## config.mk

```make
export PLATFORM = asap7
export DESIGN_NAME = jtdd_dwnld_remap
export DESIGN_NICKNAME = d
export VERILOG_FILES = /design/src/rtl/jtdd_dwnld_remap.sv
export SDC_FILE = /design/constraint.sdc
export NUM_CORES = 1
export LEC_CHECK = 0
export BUFFER_PORTS_ARGS = -buffer_cell BUFx3_ASAP7_75t_R
export CAP_MARGIN = 30
export CORE_ASPECT_RATIO = 1.2
export CORE_MARGIN = 1.2
export CORE_UTILIZATION = 49
export CORNER = BC
export CTS_CLUSTER_DIAMETER = 40
export DETAILED_ROUTE_END_ITERATION = 7
export HOLD_SLACK_MARGIN = 3.0
export PLACE_DENSITY = 0.72
export SYNTH_ARGS = -nofsm -noshare
export SYNTH_HDL_FRONTEND = slang
export SYNTH_SLANG_ARGS = --single-unit
```

## constraint.sdc

```tcl
# times in ps, capacitances in fF
create_clock -name clk -period 206 [get_ports clk]
set_input_delay 10.3 -clock clk [delete_from_list [all_inputs] [get_ports clk]]
set_output_delay 10.3 -clock clk [all_outputs]
set_load 5 [all_outputs]
```

## src/rtl/jtdd_dwnld_remap.sv

```systemverilog
// ROM download remapper: relocates loader bytes to SDRAM word/lane through a small FIFO, diverts PROM bytes.
// Optional `define JTDD_DWNLD_CHECKSUM_EN adds a 16-bit running checksum output of accepted bytes.
module jtdd_dwnld_remap #(
  parameter int          FIFO_AW    = 2,
  parameter logic [24:0] PROM_START = 25'h10_4000
) (
  input  logic        clk,
  input  logic        rst,
  input  logic        downloading,
  input  logic [24:0] ioctl_addr,
  input  logic [7:0]  ioctl_data,
  input  logic        ioctl_wr,
  input  logic        sdram_ack,
  output logic [21:0] prog_addr,
  output logic [7:0]  prog_data,
  output logic [1:0]  prog_mask,
  output logic        prog_we,
  output logic        prom_we,
  output logic [7:0]  prom_addr,
  output logic [3:0]  prom_data,
  output logic        dwnld_busy,
  output logic        overflow
`ifdef JTDD_DWNLD_CHECKSUM_EN
  ,
  output logic [15:0] checksum
`endif
);

  localparam int DEPTH = 1 << FIFO_AW;
  localparam int EW    = 22 + 1 + 8;

  typedef enum logic [0:0] {ST_IDLE = 1'b0, ST_WAIT = 1'b1} state_t;

  // Handshake: prog_we rises with a fresh entry and stays high (data stable)
  // until sdram_ack is sampled; the following cycle is always idle.
  state_t state_q, state_d;

  logic [EW-1:0]    mem_q [DEPTH];
  logic [FIFO_AW:0] wr_ptr_q, rd_ptr_q;
  logic             fifo_empty, fifo_full;

  logic [21:0] dec_word;
  logic        dec_lane, dec_sd, dec_prom;
  logic        wr_sd, push, drop, pop;
  logic        dl_q, dl_rise;

  logic [21:0] prog_addr_q;
  logic [7:0]  prog_data_q;
  logic [1:0]  prog_mask_q;
  logic        prom_we_q;
  logic [7:0]  prom_addr_q;
  logic [3:0]  prom_data_q;
  logic        overflow_q;

  always_comb begin
    dec_sd   = 1'b0;
    dec_prom = 1'b0;
    dec_word = '0;
    dec_lane = 1'b0;
    if (ioctl_addr < 25'h06_0000) begin
      dec_sd   = 1'b1;
      dec_word = {1'b0, ioctl_addr[21:1]};
      dec_lane = ioctl_addr[0];
    end else if (ioctl_addr < 25'h08_0000) begin
      dec_sd   = 1'b1;
      dec_word = 22'h06_0000 + {6'd0, ioctl_addr[15:0]};
      dec_lane = ioctl_addr[16];
    end else if (ioctl_addr < 25'h10_0000) begin
      dec_sd   = 1'b1;
      dec_word = 22'h08_0000 + {4'd0, ioctl_addr[17:0]};
      dec_lane = ioctl_addr[18];
    end else if (ioctl_addr < PROM_START) begin
      dec_sd   = 1'b1;
      dec_word = 22'h0C_0000 + {9'd0, ioctl_addr[13:1]};
      dec_lane = ioctl_addr[0];
    end else if (ioctl_addr < PROM_START + 25'd256) begin
      dec_prom = 1'b1;
    end
  end

  assign fifo_empty = (wr_ptr_q == rd_ptr_q);
  assign fifo_full  = (wr_ptr_q[FIFO_AW] != rd_ptr_q[FIFO_AW]) &&
                      (wr_ptr_q[FIFO_AW-1:0] == rd_ptr_q[FIFO_AW-1:0]);

  // A pop in the same cycle frees a slot, so a push at full still succeeds.
  assign wr_sd   = ioctl_wr & dec_sd;
  assign push    = wr_sd & (~fifo_full | pop);
  assign drop    = wr_sd & fifo_full & ~pop;
  assign dl_rise = downloading & ~dl_q;

  always_comb begin
    state_d = state_q;
    pop     = 1'b0;
    case (state_q)
      ST_IDLE: begin
        if (!fifo_empty) begin
          pop     = 1'b1;
          state_d = ST_WAIT;
        end
      end
      ST_WAIT: begin
        if (sdram_ack) state_d = ST_IDLE;
      end
      default: state_d = ST_IDLE;
    endcase
  end

  always_ff @(posedge clk) begin
    if (push) mem_q[wr_ptr_q[FIFO_AW-1:0]] <= {dec_word, dec_lane, ioctl_data};
  end

  always_ff @(posedge clk) begin
    if (rst) begin
      state_q     <= ST_IDLE;
      wr_ptr_q    <= '0;
      rd_ptr_q    <= '0;
      dl_q        <= 1'b0;
      prog_addr_q <= '0;
      prog_data_q <= '0;
      prog_mask_q <= 2'b11;
      prom_we_q   <= 1'b0;
      prom_addr_q <= '0;
      prom_data_q <= '0;
      overflow_q  <= 1'b0;
    end else begin
      state_q   <= state_d;
      dl_q      <= downloading;
      prom_we_q <= ioctl_wr & dec_prom;
      if (ioctl_wr && dec_prom) begin
        prom_addr_q <= ioctl_addr[7:0];
        prom_data_q <= ioctl_data[3:0];
      end
      if (push) wr_ptr_q <= wr_ptr_q + 1'b1;
      if (pop) begin
        rd_ptr_q    <= rd_ptr_q + 1'b1;
        prog_addr_q <= mem_q[rd_ptr_q[FIFO_AW-1:0]][EW-1:9];
        prog_mask_q <= mem_q[rd_ptr_q[FIFO_AW-1:0]][8] ? 2'b01 : 2'b10;
        prog_data_q <= mem_q[rd_ptr_q[FIFO_AW-1:0]][7:0];
      end
      // A drop in the same cycle as a new download start still counts.
      if (drop)         overflow_q <= 1'b1;
      else if (dl_rise) overflow_q <= 1'b0;
    end
  end

`ifdef JTDD_DWNLD_CHECKSUM_EN
  logic [15:0] checksum_q;
  logic        accepted;
  assign accepted = push | (ioctl_wr & dec_prom);

  always_ff @(posedge clk) begin
    if (rst) begin
      checksum_q <= '0;
    end else if (dl_rise) begin
      checksum_q <= accepted ? {8'd0, ioctl_data} : 16'd0;
    end else if (downloading && accepted) begin
      checksum_q <= checksum_q + {8'd0, ioctl_data};
    end
  end
  assign checksum = checksum_q;
`endif

  assign prog_addr  = prog_addr_q;
  assign prog_data  = prog_data_q;
  assign prog_mask  = prog_mask_q;
  assign prog_we    = (state_q == ST_WAIT);
  assign prom_we    = prom_we_q;
  assign prom_addr  = prom_addr_q;
  assign prom_data  = prom_data_q;
  assign overflow   = overflow_q;
  assign dwnld_busy = downloading | ~fifo_empty | (state_q == ST_WAIT);

endmodule

```

* Yosys cells after proc, flatten, opt, wreduce, memory -nomap -nowiden
Memory sizes are Yosys's and may differ from the RTL's. A register that Yosys moved wholly into a read port is not among the register bits. Index checks and enable logic that the tools add are counted. W data, S select, Z words.
Operators by class: reductions and logical operators 3, muxes and demuxes 28, magnitude comparators 5, add/subtract/negate cells 5, bitwise logic cells 14, $mul 0, div/mod/pow operators 0, equal/unequal tests 3, shifts and indexed selects 0
Operators by type and width (count):
- $lt A25 B21 Y1 const B | 3
- $mux W21 | 3
- $lt A25 B19 Y1 const B | 1
- $lt A25 B20 Y1 const B | 1
- $mux W22 | 1
- $add A20 B13 Y21 const A | 1
- $add A20 B18 Y21 const A | 1
- $add A19 B16 Y20 const A | 1
- $mux W1 | 20
- $add A3 B1 Y3 const B | 2
- $and A1 B1 Y1 | 6
- $mux W2 | 3
- $not A1 Y1 | 5
- $eq A3 B3 Y1 | 1
- $or A1 B1 Y1 | 3
- $eq A2 B2 Y1 | 1
- $logic_and A1 B1 Y1 | 2
- $pmux W1 S2 | 1
- $reduce_bool A2 Y1 | 1
- $ne A1 B1 Y1 | 1
Word-level totals: bits in latches 0, output and inout bits 48, memories 1, register bits 54, ROM bits 0, logic and storage cells 70, bits in writable memories 124
Memories:
- mem_q | depth 4, width 31, read ports 1, clocked after memory_dff 1, write ports 1, line 38 | logic [EW-1:0] mem_q [DEPTH];

* Depth between registers and ports, before layout
Gate-level depths: netlist of the first run.
depth after elaboration 9, gate-level depth with buffers 8

* Worst setup path after synthesis of the first run
OpenSTA, ideal clock, no wires.
path kind register -> register, from register rd_ptr_q[0], to memory mem_q[0][20] (netlist bit), data arrival time 194.4 ps, path buffers 2, cell stages (with the launch flop) 8, data required time 190.9 ps, setup slack -3.5 ps, library setup time 15.1 ps, cells stage by stage DFFHQNx1 > XNOR2x2 > AND4x1 > OR5x1 > BUFx6f > BUFx6f > NAND2x1 > OA21x2
On the way: cells in the longest elaborated chain, start to end 7, elaborated cells between the ends (all ways) 10, those cells by class eq/ne (2); mux (4); bitwise (3); reduce/logical (1)
RTL lines:
- from (decl) | line 39 | logic [FIFO_AW:0] wr_ptr_q, rd_ptr_q;
- from (signal assigned) | line 135 | rd_ptr_q <= rd_ptr_q + 1'b1;
- $eq A3 B3 Y1 or $eq A2 B2 Y1 (tied branches) | line 81, 83
- $mux W1 or $logic_and A1 B1 Y1 (tied branches) | line 96, 82
- $mux W1 or $not A1 Y1 (tied branches) | line 94, 87
- $or A1 B1 Y1 * | line 87 | assign push = wr_sd & (~fifo_full | pop);
- $and A1 B1 Y1 * | line 87
- $mux W1 * | line 109 | if (push) mem_q[wr_ptr_q[FIFO_AW-1:0]] <= {dec_word, dec_lane, ioctl_data};
- $mux W1 (implied by the code) * | line 109
- to (decl) | line 38
Every way passes the cells marked *; elsewhere a longest branch is shown, timed or not.

* Worst setup path after layout of the first run
from register wr_ptr_q[2], to memory mem_q[1][23] (netlist bit)
On the way: cells in the longest elaborated chain, start to end 7, elaborated cells between the ends (all ways) 10, those cells by class eq/ne (2); mux (4); bitwise (3); reduce/logical (1)
RTL lines:
- from (decl) | line 39
- from (signal assigned) | line 133 | if (push) wr_ptr_q <= wr_ptr_q + 1'b1;
- $eq A3 B3 Y1 or $ne A1 B1 Y1 (tied branches) | line 81, 82
- $mux W1 or $logic_and A1 B1 Y1 (tied branches) | line 96, 82
- $mux W1 or $not A1 Y1 (tied branches) | line 94, 87
- $or A1 B1 Y1 * | line 87
- $and A1 B1 Y1 * | line 87
- $mux W1 * | line 109
- $mux W1 (implied by the code) * | line 109
Marks and branches as above.

==> metrics.md, run 1 <==
| Metric | Value |
|---|---|
| Max FO, Critical Path | 7 |
| Max_cap viols | 0 |
| Lkg Pwr | 103 nW |
| Delay-heaviest family, CP | simple AND/OR/NAND/NOR gates |
| Worst EP required | 260 ps |
| Vias | 8255 |
| Nets | 1102 |
| Clk sinks | 170 |
| Fin. Hold Viols | 0 |
| PD cells | 30700 mW/mm^2 |
| Router iterations before antenna repair | 4 |
| Max Transition Viols Final | 0 |
| Largest net degree at the start of global routing | 61 |
| Clock buffer depth | 2 |
| Layout Area Growth over Synthesis | 22.5% |
| Failing checks | setup timing |
| Reg-to-reg critical path startpoint | wr_ptr_q[2]$_SDFFE_PP0P_ |
| Gr usage total | 8.65% |
| RSZ-0062 raised after global routing | true |
| Cells after synthesis | 878 |
| R2R depth | 7 |
| Post-synth top flop | DFFHQNx1 |
| Crit path kind | reg2reg |
| Global-route wire length before repair | 3500 microns |
| # rows | 61 |
| Clk slew on worst S/H paths | 15 ps |
| Synth Cell Area | 114 sq um |
| Post-route ant nets | 0 |
| Setup_tns | -71.9 ps |
| Die H | 19.1 microns |
| Worst path slowest cell | OR5x2 |
| Inst Count DP | 1053 |
| Core area | 229 sq um |
| Area leader, netlist | DFFHQNx1 |
| Worst hold start | ioctl_addr[4] |
| Share of cells above drive strength 1 | 47.7% |
| Wire length on M2 | 947 microns |
| Crit path cell chain | BUFx3 > XOR2x2 > AND4x2 > OR5x2 > BUFx6f > NAND2x1 > OA21x2 |
| Vias in the first global route | 7239 |
| Final cell count without fillers | 1199 |
| CP Buf/Inv Count | 2 |
| Post-synth top area share | 43.4% |
| Relative slew slack | 70.4% |
| WHS Path Cells | 5 |
| IO Count | 86 |
| Count of warnings emitted by yosys | 1 |
| R2r setup slk | -5 ps |
| Cts bufs inserted | 17 |
| HP Class | in2reg |
| Final WS setup | -4.99 ps |
| Fmax | 4740 MHz |
| Measured slew at the worst slew-check pin | 94.8 ps |
| DR WL M4 | 177 microns |
| Arrival @ worst endpoint | 265 ps |
| Minimum clock period | 211 ps |
| DR DRC count | 0 |
| Root Driver | BUFx4 |
| Final Skew | 5.91 ps |
| Buffers on Ports | 83 |
| #FFs+latches synth | 170 |
| Worst vdd ir | 0.00880 V |
| Die Wd | 16.3 microns |
| Startpoint types | register |
| Die area | 313 sq um |
| Mean Syn Cell Area | 0.130 sq um |
| CTS HTree Levels | 4 |
| CP Capture Type | register |
| Initial Utilization | 50.0% |
| Yosys cell types | 31 |
| Share of async-settable or async-resettable flops after synthesis | 0% |
| Average vias per placed instance | 6.88 |
| Total Routed Length | 2390 microns |
| Remaining global-route overflow | 0 |
| Worst-Skew Late Latency | 65 ps |
| Sequential-to-total area share from yosys stat | 43.4% |
| Reg-to-Reg End | mem_q[1][23]$_DFFE_PP_ |
| M3 wire length | 1200 microns |
| # setup viols final | 36 |
| Post-layout util | 61.2% |
| GPL Wtd Cong | 0.539 |
| CP max stage delay | 52 ps |
| Status | complete, but fails checks |
| Final period utilization | 102% |
| Post-DP HPWL | 1450 microns |
| Synth top area cells | DFFHQNx1 (43%), NAND2x1 (13%), OA211x2 (10%) |
| DR iter-0 viols | 201 |
| Ant diodes | 0 |
| Hold Path Sink | prom_addr[4]$_SDFFE_PP0P_ |
| CTS tree | built |
| Avg WL per Cell | 1.99 microns |
timing repair:
action	CTS	global route
setup buffers	2	3
hold buffers	99	0
setup endpoints to repair	4	92
hold endpoints to repair	130	0
gates resized for setup	6	37
gates cloned	0	10
pin swaps	4	4
stage by stage:
stage,instance area [sq um],power [mW],hold WS (ps),setup WS (ps)
floorplan,115,2.66,5.03,-1.20
global placement,123,2.97,21.7,3.00
detailed placement,123,2.97,22.1,-0.369
CTS,137,4.30,3.01,-5.50
global route,140,4.39,3.48,-8.37
finish,140,4.30,6.36,-4.99
per-layer routing:
layer	vias to the layer above	share of wire [%]	track usage, %
M6	0	0	0
M3	415	50	17.7
M1	3278	-	-
M7	-	0	0
M2	4492	40	20.0
M5	0	2.7	2.49
M4	70	7.4	1.86
worst register-to-register path: cells and delay by family (launching register included):
family / cells / stage delay (ps)
flops: 1 / 41
xor+xnor: 1 / 19
compound gates: 1 / 16
buf+inv: 2 / 42
simple gates: 3 / 82
logic make-up after synthesis:
group	count (synthesis)	share of synthesized area, %
and+or+nand+nor	261	20.4
AOI/OAI and AO/OA	250	23.7
buffers and inverters	186	11.0
DFF	170	43.4
xor gates and xnor gates	10	1.42
other	1	0.0383
worst max path at each step:
stage	slack [ps]	from	endpoint	cells past startpoint
final	-5	wr_ptr_q[2]$_SDFFE_PP0P_	mem_q[1][23]$_DFFE_PP_	7
after global routing	-8	wr_ptr_q[2]$_SDFFE_PP0P_	mem_q[1][23]$_DFFE_PP_	7
after CTS	-5	wr_ptr_q[2]$_SDFFE_PP0P_	dwnld_busy	5
after detailed placement	-0.4	rd_ptr_q[1]$_SDFFE_PP0P_	mem_q[3][10]$_DFFE_PP_	6
after global placement	3	rd_ptr_q[0]$_SDFFE_PP0P_	mem_q[1][6]$_DFFE_PP_	6
after floorplan	-1	wr_ptr_q[1]$_SDFFE_PP0P_	mem_q[0][20]$_DFFE_PP_	8
power breakdown:
group          internal [mW]  switching, mW
Combinational          0.724          0.619
Sequential              1.54         0.0879
Clock                  0.785          0.538
synth_stat cells (7+ instances only):
library cell and n:
INVx1 115, AO21x1 23, NAND2x1 172, AO32x1 14
BUFx3 12, OR3x1 36, BUFx2 40, OA21x2 105
OA211x2 98, BUFx6f 12, DFFHQNx1 170, AND2x2 11
NOR2x1 23, BUFx12f 7
cell usage in the layout, fill, tap and decap left out, types with 5 or more instances in the layout:
cell type,n
DFFHQNx1,168
NAND2x1,161
INVx1,115
BUFx3,108
OA21x2,105
BUFx2,100
OA211x2,98
OR3x1,36
AO21x1,23
NOR2x1,23
BUFx6f,20
BUFx10,16
AO32x1,14
AND2x2,11
NAND2x2,11
XOR2x2,5
OR4x1,5
BUFx24,5
BUFx12f,5
sequential cells by signal, indices dropped and copies added (netlist names), named ones only:
signal     count
prog_mask      2
overflow       1
dl_q           1
prog_data      8
rd_ptr_q       3
mem_q        116
prom_addr      8
prom_data      4
prog_we        1
wr_ptr_q       3
prom_we        1
prog_addr     20
final cells by class:
class	instances	area (sq um)
Clock buffer	22	5.35
Clock inverter	10	1.63
Fill cell	1160	88.6
Inverter	115	5.03
Multi-Input combinational cell	521	53.0
Sequential cell	170	49.6
Tap cell	122	3.56
Tie cell	2	0.0875
Timing Repair Buffer	237	21.8
Note: power is estimated with default switching activity, not from simulation.
==> run 2, diff against run 1 <==
Settings changed: ABC_AREA set to 1.
==> metrics.md, run 2 <==
| Metric | Value |
|---|---|
| Final Skew | 5.32 ps |
| Psw | 1.34 mW |
| Ant diodes | 0 |
| Max Transition Viols Final | 0 |
| Status | finished, final reports clean |
| Nets | 1403 |
| Avg WL per Cell | 1.85 microns |
| Worst vdd ir | 0.00904 V |
| Largest net degree at the start of global routing | 49 |
| Synth top area cells | DFFHQNx1 (36%), NAND2x1 (14%), NOR2x1 (7.2%) |
| Clock buffer depth | 2 |
| Router iterations before antenna repair | 4 |
| Cts bufs inserted | 17 |
| Measured slew at the worst slew-check pin | 107 ps |
| Initial Utilization | 49.9% |
| Sequential-to-total area share from yosys stat | 36.0% |
| Area leader, netlist | DFFHQNx1 |
| Max reg flops | 116 |
| Fin. Hold Viols | 0 |
| # setup viols final | 0 |
| Post-layout util | 60.5% |
| GPL Wtd Cong | 0.556 |
| Count of warnings emitted by yosys | 1 |
| Post-route ant nets | 0 |
| HP Class | in2reg |
| Most frequent cell after synthesis | INVx1 |
| Worst path slowest cell | DFFHQNx2 |
| Lkg Pwr | 117 nW |
| Share of async-settable or async-resettable flops after synthesis | 0% |
| Commonest non-fill, non-tap cell in the layout | INVx1 |
| Final period utilization | 99.3% |
| CP Buf/Inv Count | 3 |
| Share of cells above drive strength 1 | 31.9% |
| Minimum clock period | 205 ps |
| Max_cap viols | 0 |
| DR DRC count | 0 |
| Die Wd | 17.7 microns |
| Sw frac | 33.0% |
| # rows | 67 |
| Crit path kind | reg2reg |
| Post-synth top area share | 36.0% |
| Die area | 367 sq um |
| Most frequent cells in the layout | INVx1 (217), NAND2x1 (212), DFFHQNx1 (167) |
| CTS HTree Levels | 4 |
| Startpoint types | register |
| PD cells | 24400 mW/mm^2 |
| Vias | 9588 |
| RSZ-0062 raised after global routing | true |
| Root Driver | BUFx4 |
| Setup_tns | 0 ps |
| Clk sinks | 170 |
| Gr usage total | 9.12% |
| Average vias per placed instance | 6.34 |
| Fill cell count | 1411 |
| Register Area | 49.6 sq um |
| Clock share of power | 29.0% |
| Vias in the first global route | 9007 |
| Seq pwr share | 36.6% |
| Die H | 20.8 microns |
| Cells after synthesis | 1164 |
| Yosys cell types | 29 |
| IO Count | 86 |
| Post-DP HPWL | 1860 microns |
| Mean Syn Cell Area | 0.118 sq um |
| Fmax | 4890 MHz |
| Max FO, Critical Path | 10 |
| Final cell count without fillers | 1512 |
| Hold_ws | 3.45 ps |
| Delay-heaviest family, CP | flip-flops |
| Remaining global-route overflow | 0 |
| Relative slew slack | 66.4% |
| Synth Cell Area | 138 sq um |
| DR iter-0 viols | 103 |
| Comb pwr share | 34.4% |
| Inst Count DP | 1365 |
| Total Routed Length | 2800 microns |
| Core area | 275 sq um |
| Arrival @ worst endpoint | 260 ps |
| CTS tree | built |
| Worst-Skew Late Latency | 66 ps |
| Post-synth top flop | DFFHQNx1 |
| CP max stage delay | 45 ps |
| Global-route wire length before repair | 4380 microns |
| Crit path cell chain | BUFx6f > XOR2x2 > NOR2x2 > NAND2x2 > NAND2x2 > INVx3 > BUFx6f > OA21x2 > OA21x2 |
| Worst EP required | 261 ps |
| Buffers on Ports | 83 |
| Cell-internal power | 2.73 mW |
| Layout Area Growth over Synthesis | 21.0% |
| Post-synth top cells | INVx1 (219), NAND2x1 (215), DFFHQNx1 (170), NOR2x1 (114), OA21x2 (97) |
| Multi-input gate area | 72.6 sq um |
| #FFs+latches synth | 170 |
| Clk slew on worst S/H paths | 16 ps |
| CP Capture Type | register |
-- run 2: cell families after synthesis --
| logic type | synth area share, % |
|---|---|
| compound gates | 20.8 |
| simple gates | 30.5 |
| flops | 36.0 |
| other cells | 0.0318 |
| xor+xnor | 0.816 |
| buf+inv | 11.8 |
-- run 2: worst paths after layout --
check,depth (start not counted),end,start,slack [ps]
worst min-delay path,7,mem_q[0][10]$_DFFE_PP_,ioctl_addr[2],3
worst max-delay path,9,prog_addr[8]$_SDFFE_PP0P_,rd_ptr_q[1]$_SDFFE_PP0P_,1
worst max register to register,9,prog_addr[8]$_SDFFE_PP0P_,rd_ptr_q[1]$_SDFFE_PP0P_,1
worst min register to register,3,mem_q[0][17]$_DFFE_PP_,mem_q[0][17]$_DFFE_PP_,42
-- run 2: layout make-up --
| class | instances | area share (%) |
|---|---|---|
| multi-input combinational | 691 | 43.6 |
| tie | 2 | 0.0525 |
| timing repair buffer | 260 | 14.5 |
| inverter | 223 | 5.92 |
| tap | 134 | 2.35 |
| clock inverter | 13 | 1.39 |
| sequential | 170 | 29.8 |
| clock buffer | 19 | 2.42 |
-- run 2: per-stage QoR --
stage          power [mW]  worst slack, ps  area, sq um
2_1_floorplan        2.55             1.17          138
3_3_place_gp         2.84             1.92          150
3_5_place_dp         2.84           -0.698          150
4_1_cts              4.04            0.313          164
5_1_grt              4.18            -3.95          167
6_report             4.07             1.43          167
-- run 2: timing repair --
item	4_1_cts	5_1_grt
setup buffers	5	5
hold endpoints to repair	132	3
pin swaps	3	39
hold buffers	100	3
gates resized for setup	2	25
endpoints found under the setup margin	1	121
cloned	0	3
-- run 2: layer usage --
layer / up-vias / GRT usage [%] / wire length (microns)
M1: 3983 / - / -
M2: 5106 / 20.5 / 1080
M3: 447 / 19.4 / 1440
M4: 52 / 2.38 / 230
M5: 0 / 1.73 / 46
M6: 0 / 0 / 0
M7: - / 0 / 0
-- run 2: tightest hold or removal path, delay by kind of cell --
kind | cells | cell delay, ps
compound gates | 2 | 19
buf+inv | 5 | 52
-- run 2: power groups by stage --
stage,Combinational [mW],Sequential [mW],Clock [mW]
after detailed placement,1.31,1.54,0
after global placement,1.30,1.54,0
after floorplan,1.02,1.53,0
after CTS,1.36,1.49,1.19
after global routing,1.46,1.49,1.22
final,1.40,1.49,1.18
==> run 3, diff against run 2 <==
Settings changed: GPL_TIMING_DRIVEN set to 0.
==> metrics.md, run 3 (same netlist as run 2, synthesis figures left out) <==
| Metric | Value |
|---|---|
| Buffers on Ports | 78 |
| CP Capture Type | register |
| Average vias per placed instance | 6.47 |
| Measured slew at the worst slew-check pin | 62.3 ps |
| Commonest non-fill, non-tap cell in the layout | INVx1 |
| # rows | 67 |
| Largest net degree at the start of global routing | 17 |
| Avg WL per Cell | 2.01 microns |
| Setup_tns | 0 ps |
| Max FO, Critical Path | 8 |
| PD cells | 26300 mW/mm^2 |
| DR DRC count | 0 |
| Post-layout util | 60.3% |
| Nets | 1417 |
| Clk slew on worst S/H paths | 14 ps |
| Crit path kind | reg2reg |
| Root Driver | BUFx4 |
| Startpoint types | register |
| Final period utilization | 99.1% |
| Share of cells above drive strength 1 | 32.1% |
| Max Transition Viols Final | 0 |
| Die area | 367 sq um |
| Vias in the first global route | 9134 |
| Die H | 20.8 microns |
| Cts bufs inserted | 17 |
| Max reg flops | 116 |
| Total Routed Length | 3070 microns |
| Register Area | 49.6 sq um |
| Multi-input gate area | 72.4 sq um |
| Remaining global-route overflow | 0 |
| Status | finished, final reports clean |
| Fmax | 4900 MHz |
| RSZ-0062 raised after global routing | true |
| Lkg Pwr | 115 nW |
| Layout Area Growth over Synthesis | 20.7% |
| Die Wd | 17.7 microns |
| IO Count | 86 |
| GPL Wtd Cong | 0.572 |
| Post-route ant nets | 0 |
| Core area | 275 sq um |
| Final Skew | 5.64 ps |
| Global-route wire length before repair | 4710 microns |
| Clock buffer depth | 2 |
| Worst EP required | 260 ps |
| DR iter-0 viols | 115 |
| Worst-Skew Late Latency | 65 ps |
| Arrival @ worst endpoint | 258 ps |
| Post-DP HPWL | 2120 microns |
| Router iterations before antenna repair | 4 |
| Most frequent cells in the layout | INVx1 (218), NAND2x1 (213), DFFHQNx1 (168) |
| CTS HTree Levels | 4 |
| Worst vdd ir | 0.00851 V |
| Fin. Hold Viols | 0 |
| Initial Utilization | 49.9% |
| Ant diodes | 0 |
| Clk sinks | 170 |
| Minimum clock period | 204 ps |
| HP Class | in2reg |
| Relative slew slack | 80.5% |
| Fill cell count | 1375 |
| Max_cap viols | 0 |
| # setup viols final | 0 |
| CTS tree | built |
| Gr usage total | 10.2% |
| Vias | 9868 |
==> run 3: worst paths after layout <==
kind / end / slack [ps] / depth (start not counted) / from
worst max-delay path: mem_q[0][7]$_DFFE_PP_ / 2 / 9 / rd_ptr_q[0]$_SDFFE_PP0P_
worst min-delay path: mem_q[2][13]$_DFFE_PP_ / 4 / 7 / ioctl_addr[5]
worst max register to register: mem_q[0][7]$_DFFE_PP_ / 2 / 9 / rd_ptr_q[0]$_SDFFE_PP0P_
worst min register to register: mem_q[0][25]$_DFFE_PP_ / 42 / 3 / mem_q[0][25]$_DFFE_PP_
==> run 3: metal layers <==
layer | share of wire, % | wire length (microns) | GRT usage (%) | vias to the layer above
M1 | - | - | - | 4015
M3 | 51 | 1570 | 21.8 | 501
M4 | 8.9 | 274 | 2.80 | 60
M2 | 38 | 1170 | 22.4 | 5292
M5 | 1.9 | 58 | 2.07 | 0
M7 | 0 | 0 | 0 | -
M6 | 0 | 0 | 0 | 0
==> run 3: critical path, stage by stage (launching register included) <==
cell      delay (ps)
DFFHQNx1          36
BUFx3             16
XNOR2x2           28
NAND2x2           13
NOR3x2            20
NOR3x2            19
NAND2x1           12
BUFx6f            16
BUFx6f            15
OAI21x1           11
==> run 3: cell type report <==
| type | instances | share of cell area (%) |
|---|---|---|
| inverter | 223 | 5.91 |
| buffer | 76 | 4.23 |
| clock inverter | 5 | 0.430 |
| sequential | 170 | 29.9 |
| clock buffer | 26 | 4.05 |
| tie | 2 | 0.0527 |
| multi-input combinational | 692 | 43.6 |
| tap | 134 | 2.35 |
| timing repair buffer | 197 | 9.51 |
==> run 3: metrics by stage <==
step	setup slack [ps]	instance area [sq um]	instances	hold slack, ps	power, mW
final	1.84	166	1525	3.69	4.37
after global routing	-2.98	166	1525	3.08	4.47
after CTS	0.107	166	1525	3.19	4.37
after detailed placement	-18.5	149	1377	22.3	2.84
after global placement	-17.3	149	1377	22.2	2.83
after floorplan	1.17	138	1165	5.03	2.55
==> run 3: power breakdown <==
part	internal, mW	switching, mW	total [mW]
Combinational	0.628	0.756	1.38
Clock	0.968	0.527	1.49
Sequential	1.45	0.0398	1.49
Total	3.04	1.32	4.37
==> run 3: what timing repair did <==
item | 4_1_cts | 5_1_grt
resized for setup | 29 | 10
endpoints found under the hold margin | 138 | 1
endpoints found under the setup margin | 104 | 121
hold buffers | 105 | 1
pin swaps | 2 | 7
setup buffers | 11 | 2
cloned | 1 | 0
